## config.mk

```make
export PLATFORM = asap7
export DESIGN_NAME = constraint_sample_sequencer
export DESIGN_NICKNAME = d
export VERILOG_FILES = /design/src/rtl/sampler_pkg.sv /design/src/rtl/sampler_lfsr32.sv /design/src/rtl/constraint_sample_sequencer.sv
export SDC_FILE = /design/constraint.sdc
export NUM_CORES = 1
export LEC_CHECK = 0
export BUFFER_PORTS_ARGS = -buffer_cell BUFx2_ASAP7_75t_R
export CAP_MARGIN = 5
export CORE_MARGIN = 0.75
export CORE_UTILIZATION = 39
export CORNER = WC
export DETAILED_ROUTE_END_ITERATION = 12
export PLACE_DENSITY_LB_ADDON = 0.15
export SYNTH_ARGS = -nofsm -noshare
export SYNTH_HDL_FRONTEND = slang
export SYNTH_HIERARCHICAL = 1
export SYNTH_MINIMUM_KEEP_SIZE = 0
export SYNTH_SLANG_ARGS = --single-unit
```

## constraint.sdc

```tcl
# times in ps, capacitances in fF
create_clock -name clk -period 770 [get_ports clk]
set_input_delay 77 -clock clk [delete_from_list [all_inputs] [get_ports clk]]
set_output_delay 77 -clock clk [all_outputs]
set_load 1 [all_outputs]
```

## src/rtl/sampler_pkg.sv

```systemverilog
// Shared types and constants for the constraint sample sequencer.
// SAMPLER_DEDUP_EN (optional) is consumed by constraint_sample_sequencer.
package sampler_pkg;

    localparam int unsigned CNT_W     = 16;
    localparam logic [31:0] LFSR_TAPS = 32'h8020_0003;

    typedef enum logic [2:0] {
        StIdle,
        StGen,
        StWait,
        StEmit,
        StDone
    } state_e;

    function automatic int unsigned nwords(input int unsigned vec_w);
        return (vec_w + 31) / 32;
    endfunction

endpackage

```

## src/rtl/sampler_lfsr32.sv

```systemverilog
// 32-bit Galois right-shift LFSR with seed load and zero-seed guard.
// Exposes the next state so the caller can capture it in the same cycle it advances.
module sampler_lfsr32
    import sampler_pkg::*;
#(
    parameter logic [31:0] SEED_DEF = 32'hACE1_2468
) (
    input  logic        clk,
    input  logic        rst,
    input  logic        load_i,
    input  logic        en_i,
    input  logic [31:0] seed_i,
    output logic [31:0] state_o,
    output logic [31:0] next_o
);

    logic [31:0] state_q;

    always_comb begin
        next_o = {1'b0, state_q[31:1]} ^ (state_q[0] ? LFSR_TAPS : 32'h0);
    end

    // An all-zero state would lock up the LFSR, so a zero seed loads 1.
    always_ff @(posedge clk or posedge rst) begin
        if (rst) begin
            state_q <= SEED_DEF;
        end else if (load_i) begin
            state_q <= (seed_i == 32'h0) ? 32'h1 : seed_i;
        end else if (en_i) begin
            state_q <= next_o;
        end
    end

    assign state_o = state_q;

endmodule

```

## src/rtl/constraint_sample_sequencer.sv

```systemverilog
// Drives LFSR candidates into a combinational constraint checker and streams passing ones.
// Define SAMPLER_DEDUP_EN to reject a passing candidate equal to the last accepted sample.
module constraint_sample_sequencer
    import sampler_pkg::*;
#(
    parameter int unsigned VEC_W     = 64,
    parameter int unsigned CHK_LAT   = 1,
    parameter int unsigned MAX_TRIES = 1024,
    parameter logic [31:0] SEED_DEF  = 32'hACE1_2468
) (
    input  logic             clk,
    input  logic             rst,
    input  logic             start,
    input  logic [15:0]      n_samples_i,
    input  logic             seed_load_i,
    input  logic [31:0]      seed_i,
    output logic [VEC_W-1:0] cand_o,
    input  logic             chk_ok_i,
    output logic             smp_valid_o,
    input  logic             smp_ready_i,
    output logic [VEC_W-1:0] smp_data_o,
    output logic             busy_o,
    output logic             done_o,
    output logic             timeout_o,
    output logic [15:0]      tries_o,
    output logic [15:0]      accepted_o
);

    localparam int unsigned    NW        = nwords(VEC_W);
    localparam logic [5:0]     LAST_WORD = 6'(NW - 1);
    localparam logic [3:0]     LAST_WAIT = 4'(CHK_LAT - 1);
    localparam logic [CNT_W:0] TRY_LIMIT = (CNT_W + 1)'(MAX_TRIES);

    state_e             state_q, state_d;
    logic [VEC_W-1:0]   cand_q, cand_d;
    logic [5:0]         word_q, word_d;
    logic [3:0]         wcnt_q, wcnt_d;
    logic [CNT_W-1:0]   n_q, n_d;
    logic [CNT_W-1:0]   tries_q, tries_d;
    logic [CNT_W-1:0]   acc_q, acc_d;
    logic [CNT_W-1:0]   acc_inc;
    logic               timeout_q, timeout_d;
    logic               lfsr_load, lfsr_en;
    logic [31:0]        lfsr_state, lfsr_next;
    logic               dup;

    sampler_lfsr32 #(
        .SEED_DEF(SEED_DEF)
    ) u_lfsr (
        .clk    (clk),
        .rst    (rst),
        .load_i (lfsr_load),
        .en_i   (lfsr_en),
        .seed_i (seed_i),
        .state_o(lfsr_state),
        .next_o (lfsr_next)
    );

`ifdef SAMPLER_DEDUP_EN
    logic [VEC_W-1:0] last_q;
    logic             last_vld_q;

    always_ff @(posedge clk or posedge rst) begin
        if (rst) begin
            last_q     <= '0;
            last_vld_q <= 1'b0;
        end else if (state_q == StIdle && start) begin
            last_vld_q <= 1'b0;
        end else if (state_q == StEmit && smp_ready_i) begin
            last_q     <= cand_q;
            last_vld_q <= 1'b1;
        end
    end

    assign dup = last_vld_q && (cand_q == last_q);
`else
    assign dup = 1'b0;
`endif

    assign acc_inc = acc_q + 16'd1;

    always_comb begin
        state_d   = state_q;
        cand_d    = cand_q;
        word_d    = word_q;
        wcnt_d    = wcnt_q;
        n_d       = n_q;
        tries_d   = tries_q;
        acc_d     = acc_q;
        timeout_d = timeout_q;
        lfsr_load = 1'b0;
        lfsr_en   = 1'b0;

        case (state_q)
            StIdle: begin
                lfsr_load = seed_load_i;
                if (start) begin
                    n_d       = n_samples_i;
                    acc_d     = '0;
                    tries_d   = '0;
                    timeout_d = 1'b0;
                    word_d    = '0;
                    state_d   = (n_samples_i == 16'd0) ? StDone : StGen;
                end
            end
            StGen: begin
                lfsr_en = 1'b1;
                // Older words move up; the top word loses its MSBs when VEC_W%32 != 0.
                cand_d  = VEC_W'({cand_q, lfsr_next});
                if (word_q == LAST_WORD) begin
                    word_d  = '0;
                    wcnt_d  = '0;
                    tries_d = (tries_q == 16'hFFFF) ? tries_q : tries_q + 16'd1;
                    state_d = StWait;
                end else begin
                    word_d = word_q + 6'd1;
                end
            end
            StWait: begin
                if (wcnt_q == LAST_WAIT) begin
                    if (chk_ok_i && !dup) begin
                        state_d = StEmit;
                    end else if ({1'b0, tries_q} >= TRY_LIMIT) begin
                        timeout_d = 1'b1;
                        state_d   = StDone;
                    end else begin
                        state_d = StGen;
                    end
                end else begin
                    wcnt_d = wcnt_q + 4'd1;
                end
            end
            StEmit: begin
                if (smp_ready_i) begin
                    acc_d   = acc_inc;
                    tries_d = '0;
                    state_d = (acc_inc == n_q) ? StDone : StGen;
                end
            end
            StDone: begin
                state_d = StIdle;
            end
            default: begin
                state_d = StIdle;
            end
        endcase
    end

    always_ff @(posedge clk or posedge rst) begin
        if (rst) begin
            state_q   <= StIdle;
            cand_q    <= '0;
            word_q    <= '0;
            wcnt_q    <= '0;
            n_q       <= '0;
            tries_q   <= '0;
            acc_q     <= '0;
            timeout_q <= 1'b0;
        end else begin
            state_q   <= state_d;
            cand_q    <= cand_d;
            word_q    <= word_d;
            wcnt_q    <= wcnt_d;
            n_q       <= n_d;
            tries_q   <= tries_d;
            acc_q     <= acc_d;
            timeout_q <= timeout_d;
        end
    end

    assign cand_o      = cand_q;
    assign smp_valid_o = (state_q == StEmit);
    assign smp_data_o  = smp_valid_o ? cand_q : '0;
    assign busy_o      = (state_q == StGen) || (state_q == StWait) || (state_q == StEmit);
    assign done_o      = (state_q == StDone);
    assign timeout_o   = timeout_q;
    assign tries_o     = tries_q;
    assign accepted_o  = acc_q;

endmodule
```

## asap7_excerpts/config.mk

```make
# Some lines of asap7/config.mk
# The design's config.mk overrides what is set with ?=.
export DONT_USE_CELLS          = *x1p*_ASAP7* *xp*_ASAP7*
export DONT_USE_CELLS          += SDF* ICG*
export IO_PLACER_H             ?= M4
export IO_PLACER_V             ?= M5
export PLACE_DENSITY ?= 0.60
export MIN_ROUTING_LAYER       ?= M2
export MIN_CLK_ROUTING_LAYER   ?= M4
export MAX_ROUTING_LAYER       ?= M7
```

## asap7_excerpts/tech.lef

```lef
# Some lines of asap7/lef/asap7_tech_1x_201209.lef
LAYER M2
  TYPE ROUTING ;
  DIRECTION HORIZONTAL ;
  WIDTH 0.018 ;
  PITCH 0.045 0.036 ;
END M2
LAYER M3
  TYPE ROUTING ;
  DIRECTION VERTICAL ;
  PITCH 0.036 ;
  WIDTH 0.018 ;
END M3
LAYER M4
  TYPE ROUTING ;
  DIRECTION HORIZONTAL ;
  PITCH 0.048 ;
  WIDTH 0.024 ;
END M4
LAYER M5
  TYPE ROUTING ;
  DIRECTION VERTICAL ;
  PITCH 0.048 ;
  WIDTH 0.024 ;
END M5
LAYER M6
  TYPE ROUTING ;
  DIRECTION HORIZONTAL ;
  PITCH 0.064 ;
  WIDTH 0.032 ;
END M6
LAYER M7
  TYPE ROUTING ;
  DIRECTION VERTICAL ;
  PITCH 0.064 ;
  WIDTH 0.032 ;
  TYPE ROUTING ;
  DIRECTION VERTICAL ;
END M7
# Some lines of asap7/lef/asap7sc7p5t_28_R_1x_220121a.lef
SITE asap7sc7p5t
  CLASS CORE ;
  SIZE 0.054 BY 0.270 ;
END asap7sc7p5t
```

## asap7_excerpts/setRC.tcl

```tcl
# Some lines of asap7/setRC.tcl
# kohm/um and fF/um, for estimates until the routed wires are extracted.
set_layer_rc -layer M2 -resistance 4.62311E-02 -capacitance 1.84542E-01
set_layer_rc -layer M3 -resistance 3.63251E-02 -capacitance 1.53955E-01
set_layer_rc -layer M4 -resistance 2.03083E-02 -capacitance 1.89434E-01
set_layer_rc -layer M5 -resistance 1.93005E-02 -capacitance 1.71593E-01
set_layer_rc -layer M6 -resistance 1.18619E-02 -capacitance 1.76146E-01
set_layer_rc -layer M7 -resistance 1.25311E-02 -capacitance 1.47030E-01
set_wire_rc -signal -resistance 3.23151E-02 -capacitance 1.73323E-01
set_wire_rc -clock -resistance 5.13971E-02 -capacitance 1.44549E-01
```

## asap7_excerpts/cells.lib

```liberty
/* Parts of the Liberty data used for synthesis and timing (excerpt, values as in the source).
   Cells: for some kinds of gate, the type with the most instances after synthesis (run 1). Some
   cells of the worst setup path after synthesis (run 1) are included. Some of that path's arcs have
   their delay table, with only the index points near the path's slews and loads. Of an arc's
   conditions, only those that set its delay on the path are kept. The other tables are samples, cut
   to their first index points. All files have the units and conditions of the first. Everything
   else is left out. */
/* asap7/lib/NLDM/asap7sc7p5t_INVBUF_RVT_SS_nldm_220122.lib.gz */
library (asap7sc7p5t_INVBUF_RVT_SS_nldm_211120) {
  delay_model : table_lookup;
  capacitive_load_unit (1,ff);
  leakage_power_unit : "1pW";
  time_unit : "1ps";
  voltage_unit : "1V";
  nom_temperature : 100;
  nom_voltage : 0.63;
  operating_conditions (PVT_0P63V_100C) {
    process : 1;
    temperature : 100;
    voltage : 0.63;
  }
  lu_table_template (delay_template_7x7_x1) {
    variable_1 : input_net_transition;
    variable_2 : total_output_net_capacitance;
  }
  cell (BUFx3_ASAP7_75t_R) {
    area : 0.08748;
    pin (Y) {
      direction : output;
      function : "A";
      max_capacitance : 92.16;
      timing () {
        related_pin : "A";
        timing_sense : positive_unate;
        timing_type : combinational;
        cell_rise (delay_template_7x7_x1) {
          index_1 ("10, 20, 40, 80");
          index_2 ("5.76, 11.52");
          values ( \
            "33.8478, 46.5008", \
            "37.5719, 50.2205", \
            "44.2903, 56.9299", \
            "54.324, 67.0602" \
          );
        }
      }
    }
    pin (A) {
      direction : input;
      capacitance : 0.587707;
    }
  }
  cell (INVx1_ASAP7_75t_R) {
    area : 0.04374;
    leakage_power () {
      value : 707.158;
    }
    pin (Y) {
      direction : output;
      function : "!A";
      max_capacitance : 46.08;
      timing () {
        related_pin : "A";
        timing_sense : negative_unate;
        timing_type : combinational;
        cell_rise (delay_template_7x7_x1) {
          index_1 ("20, 40, 80");
          index_2 ("1.44, 2.88, 5.76");
          values ( \
            "20.0288, 29.3156, 47.7034", \
            "26.8262, 36.9058, 55.3468", \
            "36.0015, 49.924, 70.5385" \
          );
        }
      }
    }
    pin (A) {
      direction : input;
      capacitance : 0.578766;
    }
  }
}
/* asap7/lib/NLDM/asap7sc7p5t_OA_RVT_SS_nldm_211120.lib.gz */
library (asap7sc7p5t_OA_RVT_SS_nldm_211120) {
  power_lut_template (power_template_7x7_x1) {
    variable_1 : input_transition_time;
    variable_2 : total_output_net_capacitance;
  }
  cell (OA21x2_ASAP7_75t_R) {
    area : 0.10206;
    leakage_power () {
      value : 2495.68;
    }
    pin (Y) {
      direction : output;
      function : "(A1 * B) + (A2 * B)";
      max_capacitance : 92.16;
      internal_power () {
        related_pin : "B";
        when : "(!A1 * A2)";
        rise_power (power_template_7x7_x1) {
          index_1 ("5, 10, 20");
          index_2 ("1.44, 2.88, 5.76");
          values ( \
            "0.137654, 0.143701, 0.149335", \
            "0.135728, 0.141562, 0.147293", \
            "0.132475, 0.137758, 0.143481" \
          );
        }
      }
    }
    pin (A1) {
      direction : input;
      capacitance : 0.513005;
    }
    pin (A2) {
      direction : input;
      capacitance : 0.542924;
    }
    pin (B) {
      direction : input;
      capacitance : 0.531608;
    }
  }
}
/* asap7/lib/NLDM/asap7sc7p5t_SEQ_RVT_SS_nldm_220123.lib */
library (asap7sc7p5t_SEQ_RVT_SS_nldm_220123) {
  lu_table_template (delay_template_7x7) {
    variable_1 : input_net_transition;
    variable_2 : total_output_net_capacitance;
  }
  power_lut_template (passive_power_template_7x1) {
    variable_1 : input_transition_time;
  }
  cell (DFFASRHQNx1_ASAP7_75t_R) {
    area : 0.37908;
    leakage_power () {
      value : 4004.39;
    }
    pin (QN) {
      direction : output;
      function : "IQN";
      max_capacitance : 46.08;
      timing () {
        related_pin : "CLK";
        timing_sense : non_unate;
        timing_type : rising_edge;
        cell_rise (delay_template_7x7) {
          index_1 ("5, 10");
          index_2 ("0.72, 1.44, 2.88");
          values ( \
            "75.4111, 83.5419, 97.0244", \
            "77.2531, 85.3986, 98.8772" \
          );
        }
      }
    }
    pin (CLK) {
      direction : input;
      capacitance : 0.433982;
      internal_power () {
        when : "(!D * !RESETN * !SETN * !QN)";
        rise_power (passive_power_template_7x1) {
          index_1 ("5, 10");
          values ( \
            "0.212268, 0.210696" \
          );
        }
      }
    }
    pin (D) {
      direction : input;
      capacitance : 0.527811;
    }
    pin (RESETN) {
      direction : input;
      capacitance : 0.704025;
    }
    pin (SETN) {
      direction : input;
      capacitance : 1.02641;
    }
    ff (IQN,IQNN) {
      clear : "!SETN";
      clocked_on : "CLK";
      next_state : "!D";
      preset : "!RESETN";
    }
  }
}
/* asap7/lib/NLDM/asap7sc7p5t_SIMPLE_RVT_SS_nldm_211120.lib.gz */
library (asap7sc7p5t_SIMPLE_RVT_SS_nldm_211120) {
  lu_table_template (delay_template_7x7_x1) {
    variable_1 : input_net_transition;
    variable_2 : total_output_net_capacitance;
  }
  cell (AND2x2_ASAP7_75t_R) {
    area : 0.08748;
    pin (Y) {
      direction : output;
      function : "(A * B)";
      max_capacitance : 92.16;
      timing () {
        related_pin : "B";
        timing_sense : positive_unate;
        timing_type : combinational;
        cell_rise (delay_template_7x7_x1) {
          index_1 ("20, 40, 80, 160");
          index_2 ("1.44, 2.88, 5.76");
          values ( \
            "32.8624, 38.5289, 48.544", \
            "39.1545, 44.7979, 54.791", \
            "48.3686, 54.1786, 64.3634", \
            "61.0362, 67.081, 77.093" \
          );
        }
      }
    }
    pin (A) {
      direction : input;
      capacitance : 0.447496;
    }
    pin (B) {
      direction : input;
      capacitance : 0.490388;
    }
  }
  cell (OR3x1_ASAP7_75t_R) {
    area : 0.08748;
    pin (Y) {
      direction : output;
      function : "(A) + (B) + (C)";
      max_capacitance : 46.08;
      timing () {
        related_pin : "C";
        timing_sense : positive_unate;
        timing_type : combinational;
        cell_fall (delay_template_7x7_x1) {
          index_1 ("10, 20, 40, 80");
          index_2 ("1.44, 2.88");
          values ( \
            "49.8127, 58.8612", \
            "51.8108, 60.8392", \
            "55.4759, 64.4735", \
            "61.5917, 70.8082" \
          );
        }
      }
    }
    pin (A) {
      direction : input;
      capacitance : 0.549179;
    }
    pin (B) {
      direction : input;
      capacitance : 0.510903;
    }
    pin (C) {
      direction : input;
      capacitance : 0.511424;
    }
  }
  cell (XNOR2x2_ASAP7_75t_R) {
    area : 0.16038;
    pin (Y) {
      direction : output;
      function : "(A * B) + (!A * !B)";
      max_capacitance : 92.16;
      timing () {
        related_pin : "B";
        timing_sense : negative_unate;
        timing_type : combinational;
        when : "!A";
        cell_fall (delay_template_7x7_x1) {
          index_1 ("10, 20, 40");
          index_2 ("1.44, 2.88");
          values ( \
            "52.9318, 58.5412", \
            "55.9515, 61.5495", \
            "61.3654, 66.9726" \
          );
        }
      }
    }
    pin (A) {
      direction : input;
      capacitance : 0.902191;
    }
    pin (B) {
      direction : input;
      capacitance : 0.858791;
    }
  }
}
```

# Use of the excerpt's cells after synthesis (run 1)
# synth_cells_by_type
cell_type,n,area_um2
DFFASRHQNx1,158,59.895
INVx1,153,6.692
OA21x2,92,9.390
AND2x2,81,7.086
OR3x1,31,2.712
XNOR2x2,21,3.368
BUFx3,4,0.350
types not in the excerpt (32),474,45.373
total,1014,134.865

# Slew, load and delay along the worst setup path after synthesis (run 1)
# OpenSTA, ideal clock, no wires.
# synth_path_start
path_type,register -> register
launch_clock_arrival_ps,0.0
# synth_path_arcs
cell_type,arc,edge_in_out,in_slew_ps,load_cap_fF,arc_delay_ps,out_arrival_ps
DFFASRHQNx1,CLK -> QN,rise -> rise,0.0,0.51,71.2,71.2
BUFx2,A -> Y,rise -> rise,26.5,6.66,50.0,121.1
INVx1,A -> Y,rise -> fall,52.7,2.54,33.5,154.7
OR3x1,C -> Y,fall -> fall,36.8,2.76,63.1,217.8
BUFx3,A -> Y,fall -> fall,40.0,5.46,45.5,263.3
INVx1,A -> Y,fall -> rise,25.8,4.02,38.8,302.1
BUFx2,A -> Y,rise -> rise,61.9,6.14,58.6,360.8
BUFx2,A -> Y,rise -> rise,49.7,5.39,53.0,413.7
BUFx2,A -> Y,rise -> rise,44.3,3.19,44.2,457.9
BUFx3,A -> Y,rise -> rise,29.2,8.47,46.6,504.5
AND2x2,B -> Y,rise -> rise,46.1,0.86,38.3,542.8
XNOR2x2,B -> Y,rise -> fall,15.5,1.12,53.3,596.1
AOI22x1,A2 -> Y,fall -> rise,17.4,0.53,19.0,615.1
# synth_capture
t_arrival_ps,615.1
required_ps,731.7
setup_slack_ps,116.5

==> flow_summary.ini, run 1 <==
[setup_path]
path_cells = INVx1, AND3x1, BUFx5, AND2x2, BUFx2
slowest_stage = DFFASRHQNx1
end_kind = output pin
crit_path_start = state_q[1]
cp.required_ps = 693
crit_path_max_fanout = 71
max_stage_delay_ps = 142
cp-start-kind = flip-flop
critPathKind = reg -> out
critPathArrivalTime_ps = 588
r2r-start = state_q[1]

[global_routing]
grt_overflow = 0
grt_pass1_vias = 9164
grt_usage = 0.0936
grt_first_pass_wirelength_mm = 4.69
grt_max_degree = 72

[timing]
slew_headroom = 0.284
slew_violations = 0
fin_tns_setup_ps = 0
fin_skew_ps = 9.35
worst_pin_slew_ps = 229
hold_violations = 0
fin_crit_ps = 665
fin_crit_sh = 0.864
finalSetupViolations = 0
setup_ws_ps = 105
hold-worst-slack_ps = 6.04
rsz0062_at_grt = false
max_freq_ghz = 1.50

[drt]
drc = 0
routedWlPerCell_um = 2.00
drt-total-wl_mm = 3.06
via_per_inst = 6.65
first_pass_iters = 3
vias = 10200
drt_iter0_drc = 272
ant_nets = 0

[floorplan]
initial_core_util = 0.393
num_rows = 68
core_area_sq_um = 338
ios = 218
fp.dieW_um = 19.9
die_area_sq_um = 398
fp.dieH_um = 19.9

[clock_network]
cts_setup_buffers = 0
clk_latency_ps = 129
holdBufCountCts = 52
post_cts_resize_count = 0
root_buffer = BUFx4
cts.clk_slew.worst_paths_ps = 26
cts_tree = built
cts_sinks = 158
cts-buffers-inserted = 17
clk_path_buf_depth = 2
htreeDepth = 4

[layout]
drive_gt1_frac = 0.443
nets = 1438
fin_cells = 1533
insertedDiodeCount = 0
syn_to_final_growth_pct = 24.8

[min_path]
hp-start = seed_i[8]
hp-class = in -> reg

[placement]
dp_slack_ps = 128
gp_congestion = 0.545
place_hpwl_mm = 2.22
dp_cells = 1440
portBuffers = 217

[status]
status = finished, final reports clean

[logic_synthesis]
netlist_instances = 985
yosys_warnings = 33
syn_area_sq_um = 133
syn_avg_cell_area_sq_um = 0.135

[flow_run]
drv_cap = 0

[pwr]
power_density_nw_per_um2 = 6960
power_w = 0.00115
p_leak_nw = 1700
ir_worst_vdd_uv = 1840
-- area by class of cell --
| cell class | instances | area, sq um |
|---|---|---|
| Timing Repair Buffer | 290 | 21.4 |
| Clock inverter | 13 | 2.06 |
| Tap cell | 136 | 3.97 |
| Tie cell | 158 | 6.91 |
| Fill cell | 1915 | 172 |
| Multi-Input combinational cell | 605 | 60.9 |
| Inverter | 154 | 6.85 |
| Clock buffer | 19 | 3.75 |
| Sequential cell | 158 | 59.9 |
-- stage by stage --
step | util | cell area, sq um
2_1_floorplan | - | 140
3_3_place_gp | 0.460 | 155
3_5_place_dp | 0.460 | 155
4_1_cts | 0.488 | 165
5_1_grt | 0.490 | 166
6_report | 0.490 | 166
-- final timing paths --
path	slack, ps	end	cells after the start
min	6	u_lfsr/state_o[8]	3
max in group asynchronous	536	word_q[0]	4
max	105	smp_data_o[1]	5
min in group asynchronous	24	cand_o[14]	3
max reg2reg	122	state_q[0]	7
min reg2reg	87	timeout_o	1
-- flip-flops by register name, indices dropped and copies added (netlist names) --
signal	count
accepted_o	16
word_q	6
wcnt_q	4
n_q	16
cand_o	64
timeout_o	1
u_lfsr/state_o	32
tries_o	16
state_q	3
-- cell usage in the layout (no fill, tap or decap), types with 3 or more instances in the layout --
master and n:
BUFx2 285, DFFASRHQNx1 158, TIEHIx1 158, INVx1 150
NAND2x1 92, OA21x2 92, AND2x2 81, AO21x1 65
OR2x2 43, OA211x2 36, OR3x1 31, OAI21x1 28
AND3x1 23, XNOR2x2 21, OR4x1 18, BUFx10 17
OR5x1 12, NOR2x1 11, XOR2x2 8, AOI21x1 7
AND4x1 6, NOR3x1 6, AO32x1 5, INVx5 4
INVx6 4, OR4x2 3, AOI22x1 3, BUFx5 3
-- power breakdown --
part / internal [W] / switching [W] / leakage (nW) / total (W)
registers: 0.000292 / 0.0000552 / 388 / 0.000347
logic: 0.000342 / 0.000288 / 1210 / 0.000631
clock network: 0.0000889 / 0.0000852 / 103 / 0.000174
-- worst max-delay path, delay by kind of cell (launching register included) --
family	cells	cell delay, ps
flip-flops	1	142
AND/OR/NAND/NOR	2	115
buffers and inverters	3	166
-- layer usage --
metal / share of wire / routed length, um / vias to the layer above / track usage
M1: - / - / 3848 / -
M2: 0.41 / 1260 / 5679 / 0.231
M3: 0.46 / 1420 / 536 / 0.176
M4: 0.087 / 265 / 128 / 0.0283
M5: 0.036 / 110 / 0 / 0.0265
M6: 0 / 0 / 0 / 0
M7: 0 / 0 / - / 0
No activity file was read; power rests on OpenSTA's default activity.
==> inputs of run 2 (changes only) <==
--- a/config.mk
+++ b/config.mk
@@ -11,6 +11,7 @@
 export CORE_UTILIZATION = 39
 export CORNER = WC
 export DETAILED_ROUTE_END_ITERATION = 12
+export MAX_ROUTING_LAYER = M5
 export PLACE_DENSITY_LB_ADDON = 0.15
 export SYNTH_ARGS = -nofsm -noshare
 export SYNTH_HDL_FRONTEND = slang
==> flow_summary.ini, run 2 (same netlist as run 1, synthesis figures left out) <==
[floorplan]
ios = 218
fp.dieH_um = 19.9
die_area_sq_um = 398
fp.dieW_um = 19.9
initial_core_util = 0.393
num_rows = 68
core_area_sq_um = 338

[drt]
vias = 10000
wl_m2_mm = 1.30
routedWlPerCell_um = 1.97
m3_length_mm = 1.39
drt_iter0_drc = 302
drc = 0
via_per_inst = 6.53
ant_nets = 0
first_pass_iters = 3
drt-total-wl_mm = 3.02
top_layer_used = M5
m4_length_um = 232

[timing]
max_freq_ghz = 1.53
hold_violations = 0
fin_tns_setup_ps = 0
rsz0062_at_grt = false
slew_headroom = 0.169
worst_pin_slew_ps = 266
fin_crit_sh = 0.851
fin_crit_ps = 655
finalSetupViolations = 0
fin_skew_ps = 9.08
slew_violations = 0

[setup_path]
crit_family = buffers and inverters
critPathArrivalTime_ps = 578
r2r-start = state_q[1]
cp.required_ps = 693
end_kind = output pin
r2r_end = state_q[0]
slowest_stage = DFFASRHQNx1
path_cells = INVx1, AND3x1, BUFx5, AND2x2, BUFx2
crit_path_max_fanout = 71
reg2reg_slack_ps = 127
critPathKind = reg -> out
cp-start-kind = flip-flop
path_buf_inv = 3
reg2reg_depth = 7
max_stage_delay_ps = 142

[min_path]
min_to = u_lfsr/state_o[27]
hp-class = in -> reg
hp-start = seed_i[27]
min_delay_path_depth = 3

[clock_network]
clk_path_buf_depth = 2
clk_latency_ps = 128
root_buffer = BUFx4
cts-buffers-inserted = 17
cts_tree = built
htreeDepth = 4
cts.clk_slew.worst_paths_ps = 25
post_cts_resize_count = 0
cts_sinks = 158

[pwr]
p_sw_frac = 0.370
p_switching_w = 0.000422
seqPwrFrac = 0.305
combPwrFrac = 0.554
p_leak_nw = 1690
ir_worst_vdd_uv = 1600
intPower_w = 0.000716
power_density_nw_per_um2 = 6900
p_clk_frac = 0.141

[flow_run]
drv_cap = 0

[layout]
nets = 1442
fin_util = 0.489
drive_gt1_frac = 0.445
syn_to_final_growth_pct = 24.5
layout_common_cells = BUFx2 (293), DFFASRHQNx1 (158), TIEHIx1 (158)
layout_commonest_cell = BUFx2
largest_reg_flops = 64
insertedDiodeCount = 0
fill_cells = 1871

[global_routing]
grt_pass1_vias = 9410
grt_first_pass_wirelength_mm = 4.73
grt_overflow = 0
grt_usage = 0.122
grt_max_degree = 78

[placement]
gp_congestion = 0.605
portBuffers = 217
place_hpwl_mm = 2.21

[status]
status = finished, final reports clean
-- run 2: how the worst max path moves through the flow --
stage                     startpoint              to  cells after the start
after detailed placement  state_q[1]      state_q[0]                      7
after global placement    state_q[1]      state_q[0]                      7
after CTS                 state_q[1]   smp_data_o[1]                      5
final                     state_q[1]  smp_data_o[47]                      5
after floorplan                  rst   accepted_o[0]                      1
after global routing      state_q[1]  smp_data_o[47]                      5
-- run 2: worst register-to-register path: cells and delay by family (launching register included) --
family	cells	stage delay, ps
AND/OR/NAND/NOR	3	218
buffers and inverters	2	178
flip-flops	1	142
AO/OA/AOI/OAI	2	93
-- run 2: stage by stage --
| stage | setup WS (ps) | instance area [sq um] | std cells | hold slack (ps) | power (W) |
|---|---|---|---|---|---|
| floorplan | 95.1 | 140 | 1141 | 80.8 | 0.000842 |
| global placement | 143 | 155 | 1441 | 90.8 | 0.000979 |
| detailed placement | 133 | 155 | 1441 | 90.8 | 0.000982 |
| CTS | 110 | 165 | 1529 | 1.36 | 0.00115 |
| global route | 79.9 | 165 | 1537 | 0.327 | 0.00119 |
| finish | 115 | 165 | 1537 | 7.33 | 0.00114 |
-- run 2: power by group through the flow --
stage,Clock (W),Combinational (W),Sequential (W)
6_report,0.000161,0.000632,0.000347
5_1_grt,0.000170,0.000670,0.000353
4_1_cts,0.000164,0.000636,0.000348
3_5_place_dp,0,0.000631,0.000352
3_3_place_gp,0,0.000627,0.000351
2_1_floorplan,0,0.000501,0.000342
-- run 2: repair_timing --
action                                 4_1_cts  5_1_grt
hold buffers                                56        8
setup buffers                                0        0
endpoints found under the hold margin       71        8
-- run 2: final cells by class --
class / count / area, sq um / share of cell area
well taps: 136 / 3.97 / 0.0240
repair buffers: 294 / 21.7 / 0.131
multi-input cells: 605 / 60.9 / 0.368
tie cells: 158 / 6.91 / 0.0418
flip-flops and latches: 158 / 59.9 / 0.362
inverters: 154 / 6.85 / 0.0415
clock inverters: 11 / 1.46 / 0.00882
clock buffers: 21 / 3.66 / 0.0221
-- run 2: metal layers --
metal	vias to the layer above	global-route usage
M2	5556	0.234
M5	0	0.0266
M1	3856	-
M6	0	-
M4	129	0.0265
M3	502	0.177
M7	-	-
==> inputs of run 3 (changes only) <==
--- a/config.mk
+++ b/config.mk
@@ -7,7 +7,7 @@
 export LEC_CHECK = 0
 export BUFFER_PORTS_ARGS = -buffer_cell BUFx2_ASAP7_75t_R
 export CAP_MARGIN = 5
-export CORE_MARGIN = 0.75
+export CORE_MARGIN = 1
 export CORE_UTILIZATION = 39
 export CORNER = WC
 export DETAILED_ROUTE_END_ITERATION = 12
==> flow_summary.ini, run 3 (same netlist as run 1, synthesis figures left out) <==
[setup_path]
critPathArrivalTime_ps = 768
crit_family = simple AND/OR/NAND/NOR gates
slowest_stage = DFFASRHQNx1
max_stage_delay_ps = 142
critPathKind = reg -> reg
end_kind = flip-flop
r2r-start = state_q[1]
path_buf_inv = 2
crit_path_max_fanout = 37
path_cells = INVx1, OR3x1, BUFx2, NOR2x1, OR4x1, OA222x2, OA31x2
cp.required_ps = 884
reg2reg_slack_ps = 116
cp-start-kind = flip-flop
r2r_end = state_q[0]
reg2reg_depth = 7

[min_path]
hp-start = seed_i[14]
min_delay_path_depth = 3
min_to = u_lfsr/state_o[14]
hp-class = in -> reg

[clock_network]
clk_latency_ps = 127
post_cts_resize_count = 0
cts_sinks = 158
holdBufCountCts = 52
cts_setup_buffers = 0
cts_tree = built
cts-buffers-inserted = 17
clk_path_buf_depth = 2
root_buffer = BUFx4
htreeDepth = 4
cts.clk_slew.worst_paths_ps = 27

[timing]
fin_tns_setup_ps = 0
hold_violations = 0
hold-worst-slack_ps = 8.96
finalSetupViolations = 0
rsz0062_at_grt = false
fin_crit_ps = 654
slew_headroom = 0.296
fin_skew_ps = 8.14
worst_pin_slew_ps = 225
slew_violations = 0
fin_crit_sh = 0.849
max_freq_ghz = 1.53

[placement]
portBuffers = 217
place_hpwl_mm = 2.24
gp_congestion = 0.602

[pwr]
power_density_nw_per_um2 = 6910
p_leak_nw = 1700
ir_worst_vdd_uv = 1780

[floorplan]
num_rows = 68
initial_core_util = 0.393
fp.dieW_um = 20.4
die_area_sq_um = 418
fp.dieH_um = 20.4
core_area_sq_um = 338
ios = 218

[drt]
routedWlPerCell_um = 1.99
via_per_inst = 6.52
m3_length_mm = 1.40
first_pass_iters = 4
drt_iter0_drc = 218
wl_m2_mm = 1.29
ant_nets = 0
drt-total-wl_mm = 3.07
drc = 0
vias = 10000
m4_length_um = 251

[global_routing]
grt_usage = 0.117
grt_pass1_vias = 9362
grt_overflow = 0
grt_max_degree = 89
grt_first_pass_wirelength_mm = 4.73

[flow_run]
drv_cap = 0

[status]
status = finished, final reports clean

[layout]
insertedDiodeCount = 0
syn_to_final_growth_pct = 24.6
nets = 1444
layout_common_cells = BUFx2 (293), DFFASRHQNx1 (158), TIEHIx1 (158)
largest_reg_flops = 64
drive_gt1_frac = 0.445
fill_cells = 1886
layout_commonest_cell = BUFx2
-- run 3: tightest hold or removal path, delay by kind of cell --
kind	cells	cell delay [ps]
AOI/OAI and AO/OA	1	31
buffers and inverters	2	52
-- run 3: worst max-delay path by stage --
stage	startpoint	end	slack [ps]	depth (start not counted)
2_1_floorplan	rst	accepted_o[0]	95	1
3_3_place_gp	state_q[1]	state_q[0]	130	7
3_5_place_dp	state_q[1]	state_q[0]	121	7
4_1_cts	state_q[1]	state_q[0]	113	7
5_1_grt	state_q[1]	state_q[0]	90	7
6_report	state_q[1]	state_q[0]	116	7
-- run 3: stage by stage --
step | setup WS [ps] | util | total power (W) | std cells | cell area [sq um]
floorplan | 95.1 | - | 0.000842 | 1141 | 140
global placement | 130 | 0.460 | 0.000981 | 1440 | 156
detailed placement | 121 | 0.460 | 0.000985 | 1440 | 156
CTS | 113 | 0.486 | 0.00115 | 1523 | 164
global route | 89.8 | 0.489 | 0.00119 | 1538 | 165
finish | 116 | 0.489 | 0.00114 | 1538 | 165
-- run 3: area by class of cell --
cell class / count / area (sq um) / share of cell area
Multi-Input combinational cell: 605 / 60.9 / 0.368
Sequential cell: 158 / 59.9 / 0.362
Timing Repair Buffer: 296 / 21.9 / 0.133
Tie cell: 158 / 6.91 / 0.0418
Inverter: 154 / 6.85 / 0.0414
Tap cell: 136 / 3.97 / 0.0240
Clock buffer: 20 / 3.69 / 0.0223
Clock inverter: 11 / 1.27 / 0.00767
-- run 3: where the power goes --
group          internal (W)  switching (W)  total, W  leakage (nW)
Combinational      0.000343       0.000291  0.000635          1220
Sequential         0.000292      0.0000543  0.000347           388
Clock             0.0000836      0.0000781  0.000162          92.3
Total              0.000718       0.000423   0.00114          1700
-- run 3: per-layer routing --
| metal | track usage | vias to the layer above | part of all wire |
|---|---|---|---|
| M2 | 0.218 | 5556 | 0.42 |
| M6 | - | 0 | 0 |
| M1 | - | 3859 | - |
| M3 | 0.167 | 477 | 0.46 |
| M4 | 0.0288 | 129 | 0.082 |
| M7 | - | - | 0 |
| M5 | 0.0286 | 0 | 0.041 |
